--- src/rtl/mem_arbiter_n_pkg.sv ---
// Shared types for the N-channel memory arbiter: controller state and latched operation.
package mem_arb_pkg;
   typedef enum logic {IDLE, BUSY} state_t;
   typedef enum logic [1:0] {OP_NONE, OP_READ, OP_WRITE} op_t;
endpackage

--- src/rtl/mem_arbiter_n_picker.sv ---
// Combinational picker: first requester found when scanning upward from i_base, wrapping modulo NUM_CH.
module arb_picker
   import mem_arb_pkg::*;
#(
   parameter int NUM_CH = 2,
   parameter int IDX_W  = 1
) (
   input  logic [NUM_CH-1:0] i_req,
   input  logic [IDX_W-1:0]  i_base,
   output logic [NUM_CH-1:0] o_grant
);
   logic w_found;

   always_comb begin
      o_grant = '0;
      w_found = 1'b0;
      for (int k = 0; k < NUM_CH; k++) begin
         for (int i = 0; i < NUM_CH; i++) begin
            if (!w_found && i_req[i] && (i == ((int'(i_base) + k) % NUM_CH))) begin
               o_grant[i] = 1'b1;
               w_found    = 1'b1;
            end
         end
      end
   end
endmodule

--- src/rtl/mem_arbiter_n.sv ---
// N-channel arbiter onto one pmem port; fixed priority by default, round-robin when ARB_RR_EN is defined.
module mem_arbiter_n
   import mem_arb_pkg::*;
#(
   parameter int NUM_CH = 2,
   parameter int LINE_W = 256,
   parameter int ADDR_W = 32
) (
   input  logic                     clk,
   input  logic                     rst,
   input  logic [NUM_CH-1:0]        ch_read,
   input  logic [NUM_CH-1:0]        ch_write,
   input  logic [NUM_CH*ADDR_W-1:0] ch_addr,
   input  logic [NUM_CH*LINE_W-1:0] ch_wdata,
   output logic [NUM_CH*LINE_W-1:0] ch_rdata,
   output logic [NUM_CH-1:0]        ch_resp,
   input  logic                     pmem_resp,
   input  logic [LINE_W-1:0]        pmem_rdata,
   output logic                     pmem_read,
   output logic                     pmem_write,
   output logic [ADDR_W-1:0]        pmem_address,
   output logic [LINE_W-1:0]        pmem_wdata
);
   localparam int IDX_W = (NUM_CH > 1) ? $clog2(NUM_CH) : 1;

   state_t            r_state;
   op_t               r_op;
   logic [NUM_CH-1:0] r_grant;
   logic [NUM_CH-1:0] w_pick;
   logic [IDX_W-1:0]  w_base;
   logic              w_busy;
   logic              w_rd;
   logic              w_wr;

`ifdef ARB_RR_EN
   logic [IDX_W-1:0] r_last;
   logic [IDX_W-1:0] w_gidx;

   always_comb begin
      w_gidx = '0;
      for (int i = 0; i < NUM_CH; i++) begin
         if (r_grant[i]) w_gidx = IDX_W'(i);
      end
   end

   assign w_base = (r_last == IDX_W'(NUM_CH - 1)) ? '0 : r_last + 1'b1;

   // Only a completed transaction advances the rotation; reset abandons without updating.
   always_ff @(posedge clk) begin
      if (rst) begin
         r_last <= IDX_W'(NUM_CH - 1);
      end else if (r_state == BUSY && pmem_resp) begin
         r_last <= w_gidx;
      end
   end
`else
   assign w_base = '0;
`endif

   arb_picker #(.NUM_CH(NUM_CH), .IDX_W(IDX_W)) u_picker (
      .i_req   (ch_read | ch_write),
      .i_base  (w_base),
      .o_grant (w_pick)
   );

   always_ff @(posedge clk) begin
      if (rst) begin
         r_state <= IDLE;
         r_grant <= '0;
         r_op    <= OP_NONE;
      end else begin
         case (r_state)
            IDLE: begin
               if (|(ch_read | ch_write)) begin
                  r_grant <= w_pick;
                  r_op    <= (|(w_pick & ch_read)) ? OP_READ : OP_WRITE;
                  r_state <= BUSY;
               end
            end
            BUSY: begin
               if (pmem_resp) begin
                  r_grant <= '0;
                  r_op    <= OP_NONE;
                  r_state <= IDLE;
               end
            end
            default: r_state <= IDLE;
         endcase
      end
   end

   // Outputs follow the latched op, so a requester dropping its strobe cannot abort the access.
   assign w_busy = (r_state == BUSY) && !rst;
   assign w_rd   = w_busy && (r_op == OP_READ);
   assign w_wr   = w_busy && (r_op == OP_WRITE);

   always_comb begin
      pmem_read    = w_rd;
      pmem_write   = w_wr;
      pmem_address = '0;
      pmem_wdata   = '0;
      ch_rdata     = '0;
      ch_resp      = '0;
      for (int i = 0; i < NUM_CH; i++) begin
         if (r_grant[i] && w_busy) begin
            pmem_address = ch_addr[i*ADDR_W +: ADDR_W];
            if (w_wr) pmem_wdata = ch_wdata[i*LINE_W +: LINE_W];
            if (w_rd) ch_rdata[i*LINE_W +: LINE_W] = pmem_rdata;
            ch_resp[i] = pmem_resp;
         end
      end
   end
endmodule

--- config.mk ---
export PLATFORM = asap7
export DESIGN_NAME = mem_arbiter_n
export DESIGN_NICKNAME = d
export VERILOG_FILES = /design/src/rtl/mem_arbiter_n_pkg.sv /design/src/rtl/mem_arbiter_n_picker.sv /design/src/rtl/mem_arbiter_n.sv
export SDC_FILE = /design/constraint.sdc
export NUM_CORES = 1
export LEC_CHECK = 0
export BUFFER_PORTS_ARGS = -buffer_cell BUFx2_ASAP7_75t_R
export CORE_AREA = 1 1 54.4 54.6
export CORNER = WC
export CTS_CLUSTER_DIAMETER = 15
export DETAILED_ROUTE_END_ITERATION = 7
export DIE_AREA = 0 0 55.4 55.6
export GPL_TIMING_DRIVEN = 0
export HOLD_SLACK_MARGIN = 8.0
export SLEW_MARGIN = 20
export SYNTH_ARGS = -nofsm -noshare
export SYNTH_HDL_FRONTEND = slang
export SYNTH_SLANG_ARGS = --single-unit
--- constraint.sdc ---
# times in ps, capacitances in fF
create_clock -name clk -period 340 [get_ports clk]
set_input_delay 0 -clock clk [delete_from_list [all_inputs] [get_ports clk]]
set_output_delay 0 -clock clk [all_outputs]
set_load 0.5 [all_outputs]
### Word-level counts from Yosys, hierarchy flattened

Index checks and enable logic that the tools add are counted.

| storage, ports and cells | value |
|---|---|
| register bits after elaboration | 5 |
| latch bits | 0 |
| bits in writable memories | 0 |
| ROM bits | 0 |
| bits of input ports | 839 |
| output and inout bits | 804 |
| logic and storage cells | 43 |
| memories kept | 0 |

| operators by class | value |
|---|---|
| $add $sub $neg | 0 |
| multipliers | 0 |
| div/mod/pow operators | 0 |
| $lt $le $gt $ge | 0 |
| eq/ne operators | 4 |
| shifts and indexed selects | 0 |
| muxes and demuxes | 22 |
| bitwise logic cells | 3 |
| reduce and logical (&&, ||, !) cells | 11 |

Operators by type and width:

| cell | number |
|---|---|
| 256-bit two-way mux | 7 |
| 32-bit two-way mux | 2 |
| 2-bit two-way mux | 4 |
| 2-bit case mux with 2 select lines | 2 |
| 1-bit logical AND | 6 |
| 1-bit two-way mux | 6 |
| 2-bit inequality test, second input constant | 2 |
| 2-bit OR reduction | 2 |
| 2-bit AND | 1 |
| 2-bit by 1-bit equality test with 1-bit output, second input constant | 1 |
| 2-bit equality test, second input constant | 1 |
| 1-bit zero test | 2 |
| 2-bit bitwise OR | 1 |
| 1-bit case mux with 2 select lines | 1 |
| 2-bit AND reduction | 1 |
| 1-bit inverter | 1 |

### Logic depth before layout (Yosys ltp)

Gate-level depths: netlist (run 1).

| depth | value |
|---|---|
| depth in word-level cells | 10 |
| mapped depth | 7 |
| depth with buffers taken out | 4 |

### Cells and area by module

A second synthesis (run 1) with hierarchy kept.

| unflattened totals | value |
|---|---|
| cells, all modules | 1317 |
| area total of the unflattened synthesis | 155.452 µm² |

Modules (own cells, without submodules):

| module | instances | cells an instance | area each (µm²) | sequential area each (µm²) |
|---|---|---|---|---|
| mem_arbiter_n | 1 | 1314 | 155.175 | 1.458 |
| arb_picker | 1 | 3 | 0.277 | 0.000 |

### Worst setup path after synthesis (run 1)

OpenSTA, ideal clock, no wires.

| timing | value |
|---|---|
| path type | reg2out |
| from | register r_state |
| to | output port ch_rdata[110] |
| data arrival time | 343.7 ps |
| data required time | 340.0 ps |
| slack | -3.7 ps |
| cell stages (with the launch flop) | 7 |
| path buffers | 3 |
| cells stage by stage | DFFHQNx1 > BUFx6f > OR4x1 > NOR2x2 > BUFx6f > BUFx12f > AND2x2 |

| on the way | value |
|---|---|
| longest elaborated chain between the ends | 4 |
| elaborated cells between the ends (all ways) | 5 |
| classes of those cells | mux (2); reduce/logical (3) |

RTL lines:

| item | line | source |
|---|---|---|
| start, declared | mem_arbiter_n.sv:26 | `state_t r_state;` |
| start signal, assigned | mem_arbiter_n.sv:68 | `r_state <= IDLE;` |
| start signal, assigned | mem_arbiter_n.sv:77 | `r_state <= BUSY;` |
| start signal, assigned | mem_arbiter_n.sv:84 | `r_state <= IDLE;` |
| 1-bit logical AND (*) | mem_arbiter_n.sv:93 | `assign w_busy = (r_state == BUSY) && !rst;` |
| 1-bit logical AND | mem_arbiter_n.sv:94 | `assign w_rd = w_busy && (r_op == OP_READ);` |
| 256-bit two-way mux | mem_arbiter_n.sv:108 | `if (w_rd) ch_rdata[i*LINE_W +: LINE_W] = pmem_rdata;` |
| 256-bit two-way mux (*) | mem_arbiter_n.sv:105 | `if (r_grant[i] && w_busy) begin` |
| end, declared | mem_arbiter_n.sv:15 | `output logic [NUM_CH*LINE_W-1:0] ch_rdata,` |

Mark *: on every way between the ends. The rest lies on a longest branch, timed or not.

### Final worst setup path (run 1)

| timing | value |
|---|---|
| from | register r_state |
| to | output port pmem_address[21] |

| on the way | value |
|---|---|
| longest elaborated chain between the ends | 4 |
| elaborated cells between the ends (all ways) | 5 |
| classes of those cells | mux (2); reduce/logical (3) |

RTL lines:

| item | line | source |
|---|---|---|
| 1-bit logical AND (*) | mem_arbiter_n.sv:93 |  |
| 1-bit logical AND | mem_arbiter_n.sv:105 |  |
| 32-bit two-way mux | mem_arbiter_n.sv:105 |  |
| 32-bit two-way mux (*) | mem_arbiter_n.sv:105 |  |
| end, declared | mem_arbiter_n.sv:21 | `output logic [ADDR_W-1:0] pmem_address,` |

Marked as above.

==> impl_metrics.yaml, run 1 <==
setup_path:
  worstSetupPathType: "reg -> out"
  critPathLaunchType: "flip-flop"
  cp_data_required_time_ps: 340
  r2r-start: "r_state"
  cp-end-kind: "primary output"
  cp_max_fo: 10
  worstPathArrival_ps: 495
  crit_path_start: "r_state"
power_and_ir_drop:
  p_leak_uw: 6.565
  total_power_uw: 398.1
  ir_drop_uv: 1555
  power_density_nw_per_um2: 1386
sta:
  setup_viol: 803
  worst_slack_ps: -155.3
  rsz0062_at_grt: "true"
  maxSlewHeadroom: 0.6795
  fmax_mhz: 2019
  finalClockSkew_ps: 0.8666
  drv_slew: 0
  period_minus_slack_ps: 495.3
  period_share: 1.457
  worst_pin_slew_ps: 102.5
  hold_viol_final: 0
final_layout:
  diodes: 0
  area_growth_pct: 126.2
  design_area_um2: 287.3
  fin_nets: 3848
  drive_above_1_share: 0.8949
  nFillCells: 11025
  layout_common_cells: "BUFx2, AND2x2, AO32x1, BUFx6f, BUFx12f"
  final_common_cell: "BUFx2"
grt:
  grt_pass1_wl_um: 29960
  gr-total-overflow: 0
  grt_pass1_vias: 21796
  grt_usage: 0.09579
  grt_start_max_net_pins: 11
die:
  dieArea_um2: 3080
  die_w_um: 55.40
  io_pins: 1643
  core-area_um2: 2852
  start_util: 0.04452
  die_y_um: 55.60
  rows: 198
routing:
  antenna_left: 0
  drc: 0
  via_per_inst: 7.209
  routed_wl_um: 26380
  drtIter0Drc: 649
  wl_per_cell_um: 7.319
  drtPass1Iterations: 7
  vias: 25982
run_status:
  outcome: "complete, but fails checks"
  violations: "setup timing"
logic_synthesis:
  ys_seq_elements: 5
  synth_fp_nets: 2151
  avgSynthCellArea_um2: 0.09678
  seq_area_frac_synth: 0.01148
  postSynthCellCount: 1312
  ys.flop_type: "DFFHQNx1"
  async_reset_ff_frac: 0
  ys_warn_count: 1
  yosysUniqueCellTypes: 20
  syn_area_um2: 127.0
min_path:
  hp-start: "rst"
  hp-class: "in -> reg"
cts:
  clkSinkCount: 5
  cts_tree: "built"
  insertion_delay_ps: 48
  clk_pin_slew_ps: 10
  numCtsBuffers: 3
  cts-htree-levels: 1
  cts_buffer_depth: 2
  cts-root-buf: "BUFx16f"
job:
  drv_cap: 0
placed_design:
  gp_congestion: 0.8108
  io_buffers: 1641
  dp.final_hpwl_um: 24720
  place_area_um2: 264.1
==> layout make-up <==
| type | count | area [µm²] | area share |
|---|---|---|---|
| multi-input cells | 1084 | 106.9 | 0.3720 |
| repair buffers | 1693 | 133.1 | 0.4632 |
| inverters | 11 | 0.5249 | 0.001827 |
| clock buffers | 4 | 1.035 | 0.003604 |
| plain buffers | 211 | 26.90 | 0.09364 |
| well taps | 596 | 17.38 | 0.06050 |
| flip-flops and latches | 5 | 1.487 | 0.005177 |
==> cell families after synthesis <==
logic type | synth area share
AOI/OAI and AO/OA | 0.2742
buffers and inverters | 0.1714
DFF | 0.01148
and+or+nand+nor | 0.5429
==> power by group <==
part           total, µW  switching (µW)  internal, µW
combinational        323             162           155
clock               59.2            9.61          49.6
sequential          15.8           0.645          15.1
==> state kept, by name, summed over array words and instances (netlist names) <==
signal	count
r_grant	2
r_op	2
r_state	1
==> synth_stat cells (2+ instances only) <==
cell / number / area share
AND2x2: 769 / 0.53
AO32x1: 288 / 0.26
BUFx2: 152 / 0.087
BUFx6f: 24 / 0.028
BUFx12f: 20 / 0.041
BUFx3: 14 / 0.0096
INVx1: 11 / 0.0038
DFFHQNx1: 5 / 0.011
AND3x1: 4 / 0.0028
AO21x1: 4 / 0.0028
NOR2x1: 4 / 0.0028
OA21x2: 4 / 0.0032
AOI211x1: 2 / 0.0028
BUFx4f: 2 / 0.0018
NOR2x2: 2 / 0.0023
OR2x2: 2 / 0.0014
OR4x1: 2 / 0.0016
==> worst paths after layout <==
kind / end / slack, ps / depth (start not counted)
worst min register to register: r_op[0] / 112 / 2
worst max-delay path: pmem_address[21] / -155 / 8
worst min-delay path: r_grant[1] / 12 / 3
worst max register to register: r_grant[0] / 50 / 6
==> critical path, cell delays in order (launching register included) <==
cell and delay [ps]:
DFFHQNx1 75, BUFx6f 35, NOR2x2 22, AND3x4 66, BUFx3 61, BUFx2 58, AO32x1 57, BUFx2 32
BUFx2 32
==> repair_timing <==
item | in CTS | in global routing
endpoints found under the hold margin | 3 | 0
gates cloned | 5 | 13
setup buffers | 13 | 20
setup endpoints to repair | 803 | 803
hold buffers | 3 | 0
resized for setup | 182 | 269
pin swaps | 73 | 25
==> layer usage <==
layer / wire length, µm / track usage / share of wire
M4: 5263 / 0.09012 / 0.20
M2: 7557 / 0.1607 / 0.29
M6: 346 / 0.009819 / 0.013
M5: 3871 / 0.08065 / 0.15
M7: 162 / 0.004156 / 0.0061
M3: 9176 / 0.1463 / 0.35
==> metrics by stage <==
stage	setup TNS (ps)	utilization	worst slack, ps	hold WS, ps	std cells
finish	-107427	0.1007	-155.3	12.19	3604
global route	-124732	0.1007	-178.8	23.38	3604
CTS	-112029	0.09566	-161.8	15.07	3574
detailed placement	-121371	0.09260	-266.0	35.05	3549
global placement	-121339	0.09260	-267.6	34.75	3549
floorplan	0	-	0.5413	2.837	1312
(Power assumes the default switching activity.)
==> inputs of run 2 (changes only) <==
--- a/config.mk
+++ b/config.mk
@@ -5,12 +5,13 @@
 export SDC_FILE = /design/constraint.sdc
 export NUM_CORES = 1
 export LEC_CHECK = 0
+export ABC_AREA = 1
 export BUFFER_PORTS_ARGS = -buffer_cell BUFx2_ASAP7_75t_R
-export CORE_AREA = 1 1 54.4 54.6
+export CORE_AREA = 1 1 55.7 55.9
 export CORNER = WC
 export CTS_CLUSTER_DIAMETER = 15
 export DETAILED_ROUTE_END_ITERATION = 7
-export DIE_AREA = 0 0 55.4 55.6
+export DIE_AREA = 0 0 56.7 56.9
 export GPL_TIMING_DRIVEN = 0
 export HOLD_SLACK_MARGIN = 8.0
 export SLEW_MARGIN = 20
==> impl_metrics.yaml, run 2 <==
run_status:
  outcome: "complete, but fails checks"
  violations: "setup timing"
logic_synthesis:
  async_reset_ff_frac: 0
  synth_top_area_cell: "AND3x4"
  yosysMostFrequentCell: "AND3x4"
  synth_comb_area_leader: "simple AND/OR/NAND/NOR gates"
  synth_compound_area_frac: 0.1695
  synthTopCellsByCount: "AND3x4, NAND2x1, AOI21x1, INVx1, OR3x1"
  ys.flop_type: "DFFHQNx1"
  synth_area_leaders: "AND3x4, AOI21x1, NAND2x1"
  avgSynthCellArea_um2: 0.1056
  synthSimpleGateAreaFrac: 0.6443
  ys_seq_elements: 5
  synth_fp_nets: 2721
  yosysTopAreaCellShare: 0.2794
  yosysUniqueCellTypes: 21
  synth_xor_area_frac: 0
  synth_adder_area_share: 0
  seq_area_frac_synth: 0.007336
  ys_warn_count: 1
  postSynthCellCount: 1882
  syn_area_um2: 198.7
setup_path:
  crit_top_cell: "BUFx6f"
  rr_endpoint: "r_grant[1]"
  worstSetupPathType: "reg -> out"
  cp_data_required_time_ps: 340
  max_stage_delay_ps: 76
  r2r-start: "r_grant[1]"
  worst-r2r-setup-slack_ps: -11
  crit_path_start: "r_state"
  critPathLaunchType: "flip-flop"
  reg2reg_depth: 8
  crit_buf_inv: 5
  cp-end-kind: "primary output"
  path_depth: 9
  cp_max_fo: 7
  cp_cell_sequence: "BUFx6f -> NOR2x2 -> NAND2x2 -> BUFx2 -> BUFx6f -> BUFx12f -> OR3x2 -> AOI21x1 -> BUFx3"
  slowest_stage: "DFFHQNx1"
  cp-endpoint: "pmem_wdata[227]"
  worstPathArrival_ps: 488
  path_delay_family: "buffers and inverters"
sta:
  drv_slew: 0
  fmax_mhz: 2049
  finalClockSkew_ps: 0.8178
  worst_slack_ps: -148.1
  period_share: 1.436
  hold_viol_final: 0
  setup_viol: 805
  period_minus_slack_ps: 488.1
  worst_pin_slew_ps: 118.0
  holdWs_ps: 19.10
  rsz0062_at_grt: "true"
  maxSlewHeadroom: 0.6312
die:
  rows: 203
  dieArea_um2: 3226
  die_y_um: 56.90
  core-area_um2: 2995
  io_pins: 1643
  die_w_um: 56.70
  start_util: 0.06635
routing:
  antenna_left: 0
  wl_m4_um: 5357
  routed_wl_um: 27340
  wl_m2_um: 7305
  vias: 29818
  via_per_inst: 7.105
  m3_length_um: 11050
  wl_per_cell_um: 6.514
  drtPass1Iterations: 5
  drc: 0
  drtIter0Drc: 443
min_path:
  hp-class: "in -> reg"
grt:
  grt_pass1_wl_um: 31660
  m4_usage: 0.09269
  grt_pass1_vias: 25066
  grt_usage: 0.09573
  gr-total-overflow: 0
  grt_start_max_net_pins: 11
  grt_use_m3: 0.1700
  grt_use_m2: 0.1471
  top_usage_layer: "M3"
placed_design:
  dp.final_hpwl_um: 25520
  gp_congestion: 0.7661
  io_buffers: 1641
  place_ws_ps: -299.5
cts:
  clkSinkCount: 5
  insertion_delay_ps: 49
  cts-root-buf: "BUFx16f"
  clk_pin_slew_ps: 10
  cts-htree-levels: 1
  numCtsBuffers: 3
  cts_buffer_depth: 2
  cts_tree: "built"
final_layout:
  register_area_um2: 1.473
  area_growth_pct: 80.19
  nFillCells: 11954
  final_common_cell: "BUFx2"
  top_regs: "r_grant (2), r_op (2), r_state (1)"
  multi_input_area_um2: 163.2
  final_util: 0.1196
  drive_above_1_share: 0.6668
  diodes: 0
  fin_nets: 4426
  layout_common_cells: "BUFx2, AND3x4, AOI21x1, INVx1, NAND2x1"
power_and_ir_drop:
  power_density_nw_per_um2: 1355
  ir_drop_uv: 901.2
  p_leak_uw: 6.744
  total_power_uw: 485.4
job:
  drv_cap: 0
[run 2: changes by cell type in the layout (fill, tap and decap cells not counted), moves of 134 or more]
| cell | delta |
|---|---|
| AOI21x1 | +261 |
| NAND2x1 | +250 |
| AND2x2 | -715 |
| BUFx3 | +134 |
| AND3x4 | +273 |
| INVx1 | +251 |
| OR3x1 | +223 |
| AO32x1 | -288 |
[run 2: final cells by class]
| class | count | share of cell area |
|---|---|---|
| well taps | 611 | 0.04975 |
| flip-flops and latches | 5 | 0.004112 |
| clock buffers | 4 | 0.002891 |
| repair buffers | 1700 | 0.3612 |
| inverters | 262 | 0.03204 |
| plain buffers | 243 | 0.09429 |
| multi-input cells | 1372 | 0.4557 |
[run 2: repair_timing]
action | CTS | global route
pin swaps | 60 | 42
hold buffers | 7 | 0
resized for setup | 400 | 123
cloned | 10 | 8
setup buffers | 19 | 15
endpoints found under the hold margin | 4 | 0
setup endpoints to repair | 806 | 806
[run 2: worst min-delay path, stage by stage]
cell and delay (ps):
BUFx2 29, OAI21x1 17, BUFx2 25, AOI21x1 12
[run 2: logic make-up (layout without fill, tap and decap cells)]
logic type	after synthesis	after routing
AOI/OAI and AO/OA	297	297
buffers and inverters	505	2209
and+or+nand+nor	1075	1075
DFF	5	5
[run 2: worst min path at each step]
| stage | start | to | slack (ps) | cells after the start |
|---|---|---|---|---|
| floorplan | ch_write[1] | r_grant[1] | 12 | 2 |
| global placement | rst | r_grant[1] | 33 | 2 |
| detailed placement | rst | r_grant[1] | 32 | 2 |
| CTS | ch_write[0] | r_grant[0] | 16 | 4 |
| global route | ch_write[0] | r_grant[0] | 24 | 4 |
| finish | ch_write[0] | r_grant[0] | 19 | 4 |
[run 2: power breakdown]
group	switching, µW	leakage (µW)	internal (µW)	total (µW)
clock network	10.1	0.0222	49.6	59.7
registers	0.542	0.0146	15.1	15.6
logic	223	6.71	181	410
total	233	6.74	245	485
[run 2: metrics by stage]
stage | instances | setup TNS, ps | cell area, µm²
final | 4197 | -94777 | 358.1
after global routing | 4197 | -107654 | 358.1
after detailed placement | 4134 | -139175 | 336.3
after global placement | 4134 | -139559 | 336.3
after CTS | 4174 | -96430 | 351.1
after floorplan | 1882 | -1.479 | 198.9
[run 2: layer usage]
| metal | part of all wire | up-vias |
|---|---|---|
| M6 | 0.0072 | 16 |
| M5 | 0.12 | 100 |
| M7 | 0.00066 | - |
| M3 | 0.40 | 3765 |
| M4 | 0.20 | 1366 |
| M1 | - | 9681 |
| M2 | 0.27 | 14890 |
==> inputs of run 3 (changes only) <==
--- a/config.mk
+++ b/config.mk
@@ -14,6 +14,7 @@
 export DIE_AREA = 0 0 56.7 56.9
 export GPL_TIMING_DRIVEN = 0
 export HOLD_SLACK_MARGIN = 8.0
+export SETUP_SLACK_MARGIN = 2.0
 export SLEW_MARGIN = 20
 export SYNTH_ARGS = -nofsm -noshare
 export SYNTH_HDL_FRONTEND = slang
==> impl_metrics.yaml, run 3 (same netlist as run 2, synthesis figures left out) <==
sta:
  finalClockSkew_ps: 0.8245
  holdWs_ps: 22.01
  worst_slack_ps: -135.7
  drv_slew: 0
  period_minus_slack_ps: 475.7
  period_share: 1.399
  fin_tns_setup_ps: -89763
  rsz0062_at_grt: "true"
  worst_pin_slew_ps: 115.5
  setup_viol: 805
  hold_viol_final: 0
  fmax_mhz: 2102
  maxSlewHeadroom: 0.6389
final_layout:
  diodes: 0
  final_common_cell: "BUFx2"
  design_area_um2: 371.1
  area_growth_pct: 86.71
  fin_nets: 4440
  layout_common_cells: "BUFx2, AND3x4, AOI21x1, INVx1, NAND2x1"
  drive_above_1_share: 0.6739
  top_regs: "r_grant (2), r_op (2), r_state (1)"
die:
  io_pins: 1643
  rows: 203
  core-area_um2: 2995
  die_y_um: 56.90
  die_w_um: 56.70
  start_util: 0.06635
  dieArea_um2: 3226
setup_path:
  rr_endpoint: "r_grant[1]"
  worstPathArrival_ps: 476
  cp_data_required_time_ps: 340
  r2r-start: "r_grant[1]"
  cp-end-kind: "primary output"
  max_stage_delay_ps: 75
  cp_max_fo: 10
  worst-r2r-setup-slack_ps: -9
  reg2reg_depth: 7
  cp_cell_sequence: "BUFx6f -> NOR2x2 -> NAND2x2 -> BUFx6f -> BUFx12f -> BUFx3 -> OR3x1 -> AOI21x1 -> BUFx2"
  worstSetupPathType: "reg -> out"
  slowest_stage: "DFFHQNx1"
  critPathLaunchType: "flip-flop"
  crit_top_cell: "BUFx6f"
run_status:
  outcome: "complete, but fails checks"
  violations: "setup timing"
placed_design:
  place_area_um2: 336.3
  dp.final_hpwl_um: 25470
  gp_congestion: 0.7818
  io_buffers: 1641
grt:
  top_usage_layer: "M3"
  grt_usage: 0.09634
  grt_start_max_net_pins: 14
  m4_usage: 0.09359
  gr-total-overflow: 0
  grt_pass1_wl_um: 31900
  grt_use_m3: 0.1735
  grt_use_m2: 0.1468
  grt_pass1_vias: 25437
cts:
  cts-htree-levels: 1
  cts_tree: "built"
  clkSinkCount: 5
  clk_pin_slew_ps: 10
  cts-root-buf: "BUFx16f"
  cts_buffer_depth: 2
  numCtsBuffers: 3
  insertion_delay_ps: 48
job:
  drv_cap: 0
routing:
  routed_wl_um: 27530
  drtPass1Iterations: 7
  via_per_inst: 7.170
  antenna_left: 0
  drc: 0
  drtIter0Drc: 413
  wl_per_cell_um: 6.538
  vias: 30191
min_path:
  whs_endpoint: "r_grant[0]"
  hp-start: "ch_read[0]"
  holdPathStages: 4
  hp-class: "in -> reg"
power_and_ir_drop:
  p_leak_uw: 7.363
  power_density_nw_per_um2: 1346
  ir_drop_uv: 1225
  total_power_uw: 499.5
==> run 3: changes by cell type in the layout (fill, tap and decap cells not counted), sizes merged <==
cell	change
BUF	+14
==> run 3: critical path: cells and delay by family (launching register included) <==
kind                   cells  cell delay, ps
AO/OA/AOI/OAI              1              29
AND/OR/NAND/NOR            3             118
flip-flops                 1              75
buffers and inverters      5             190
==> run 3: routing by layer <==
layer  vias up  routed length (µm)
M3        3932               11180
M7           -                 144
M6          32                 222
M1        9709                   -
M5         102                3341
M2       15008                7278
M4        1408                5364
==> run 3: how the worst max path moves through the flow <==
stage | from | slack [ps] | endpoint
after global routing | r_state | -150 | ch_rdata[142]
after detailed placement | r_grant[1] | -308 | ch_rdata[496]
after global placement | r_grant[1] | -307 | ch_rdata[496]
final | r_state | -136 | pmem_wdata[174]
after CTS | r_state | -149 | ch_rdata[234]
after floorplan | r_state | 0.1 | ch_rdata[131]
==> run 3: what timing repair did <==
| action | in CTS | in global routing |
|---|---|---|
| pin swaps | 27 | 35 |
| hold buffers | 9 | 0 |
| setup buffers | 31 | 10 |
| gates cloned | 23 | 7 |
| hold endpoints to repair | 4 | 0 |
| setup endpoints to repair | 806 | 805 |
| gates resized for setup | 477 | 290 |
==> run 3: cell type report <==
cell class	instances	area, µm²
Fill cell	11724	2624
Multi-Input combinational cell	1372	164.9
Timing Repair Buffer	1716	138.8
Buffer	241	35.59
Tap cell	611	17.82
Inverter	262	11.47
Sequential cell	5	1.473
Clock buffer	4	1.035
==> run 3: metrics by stage <==
stage               utilization  setup WS (ps)  cells
global route             0.1239         -150.1   4211
detailed placement       0.1123         -307.9   4134
global placement         0.1123         -307.5   4134
floorplan                     -         0.1281   1882
CTS                      0.1205         -148.6   4200
finish                   0.1239         -135.7   4211
==> run 3: report_power, final <==
group | internal [µW] | total, µW | switching [µW]
Combinational | 190 | 425 | 228
Clock | 49.6 | 59.1 | 9.47
Sequential | 15.1 | 15.7 | 0.586
Total | 254 | 499 | 238
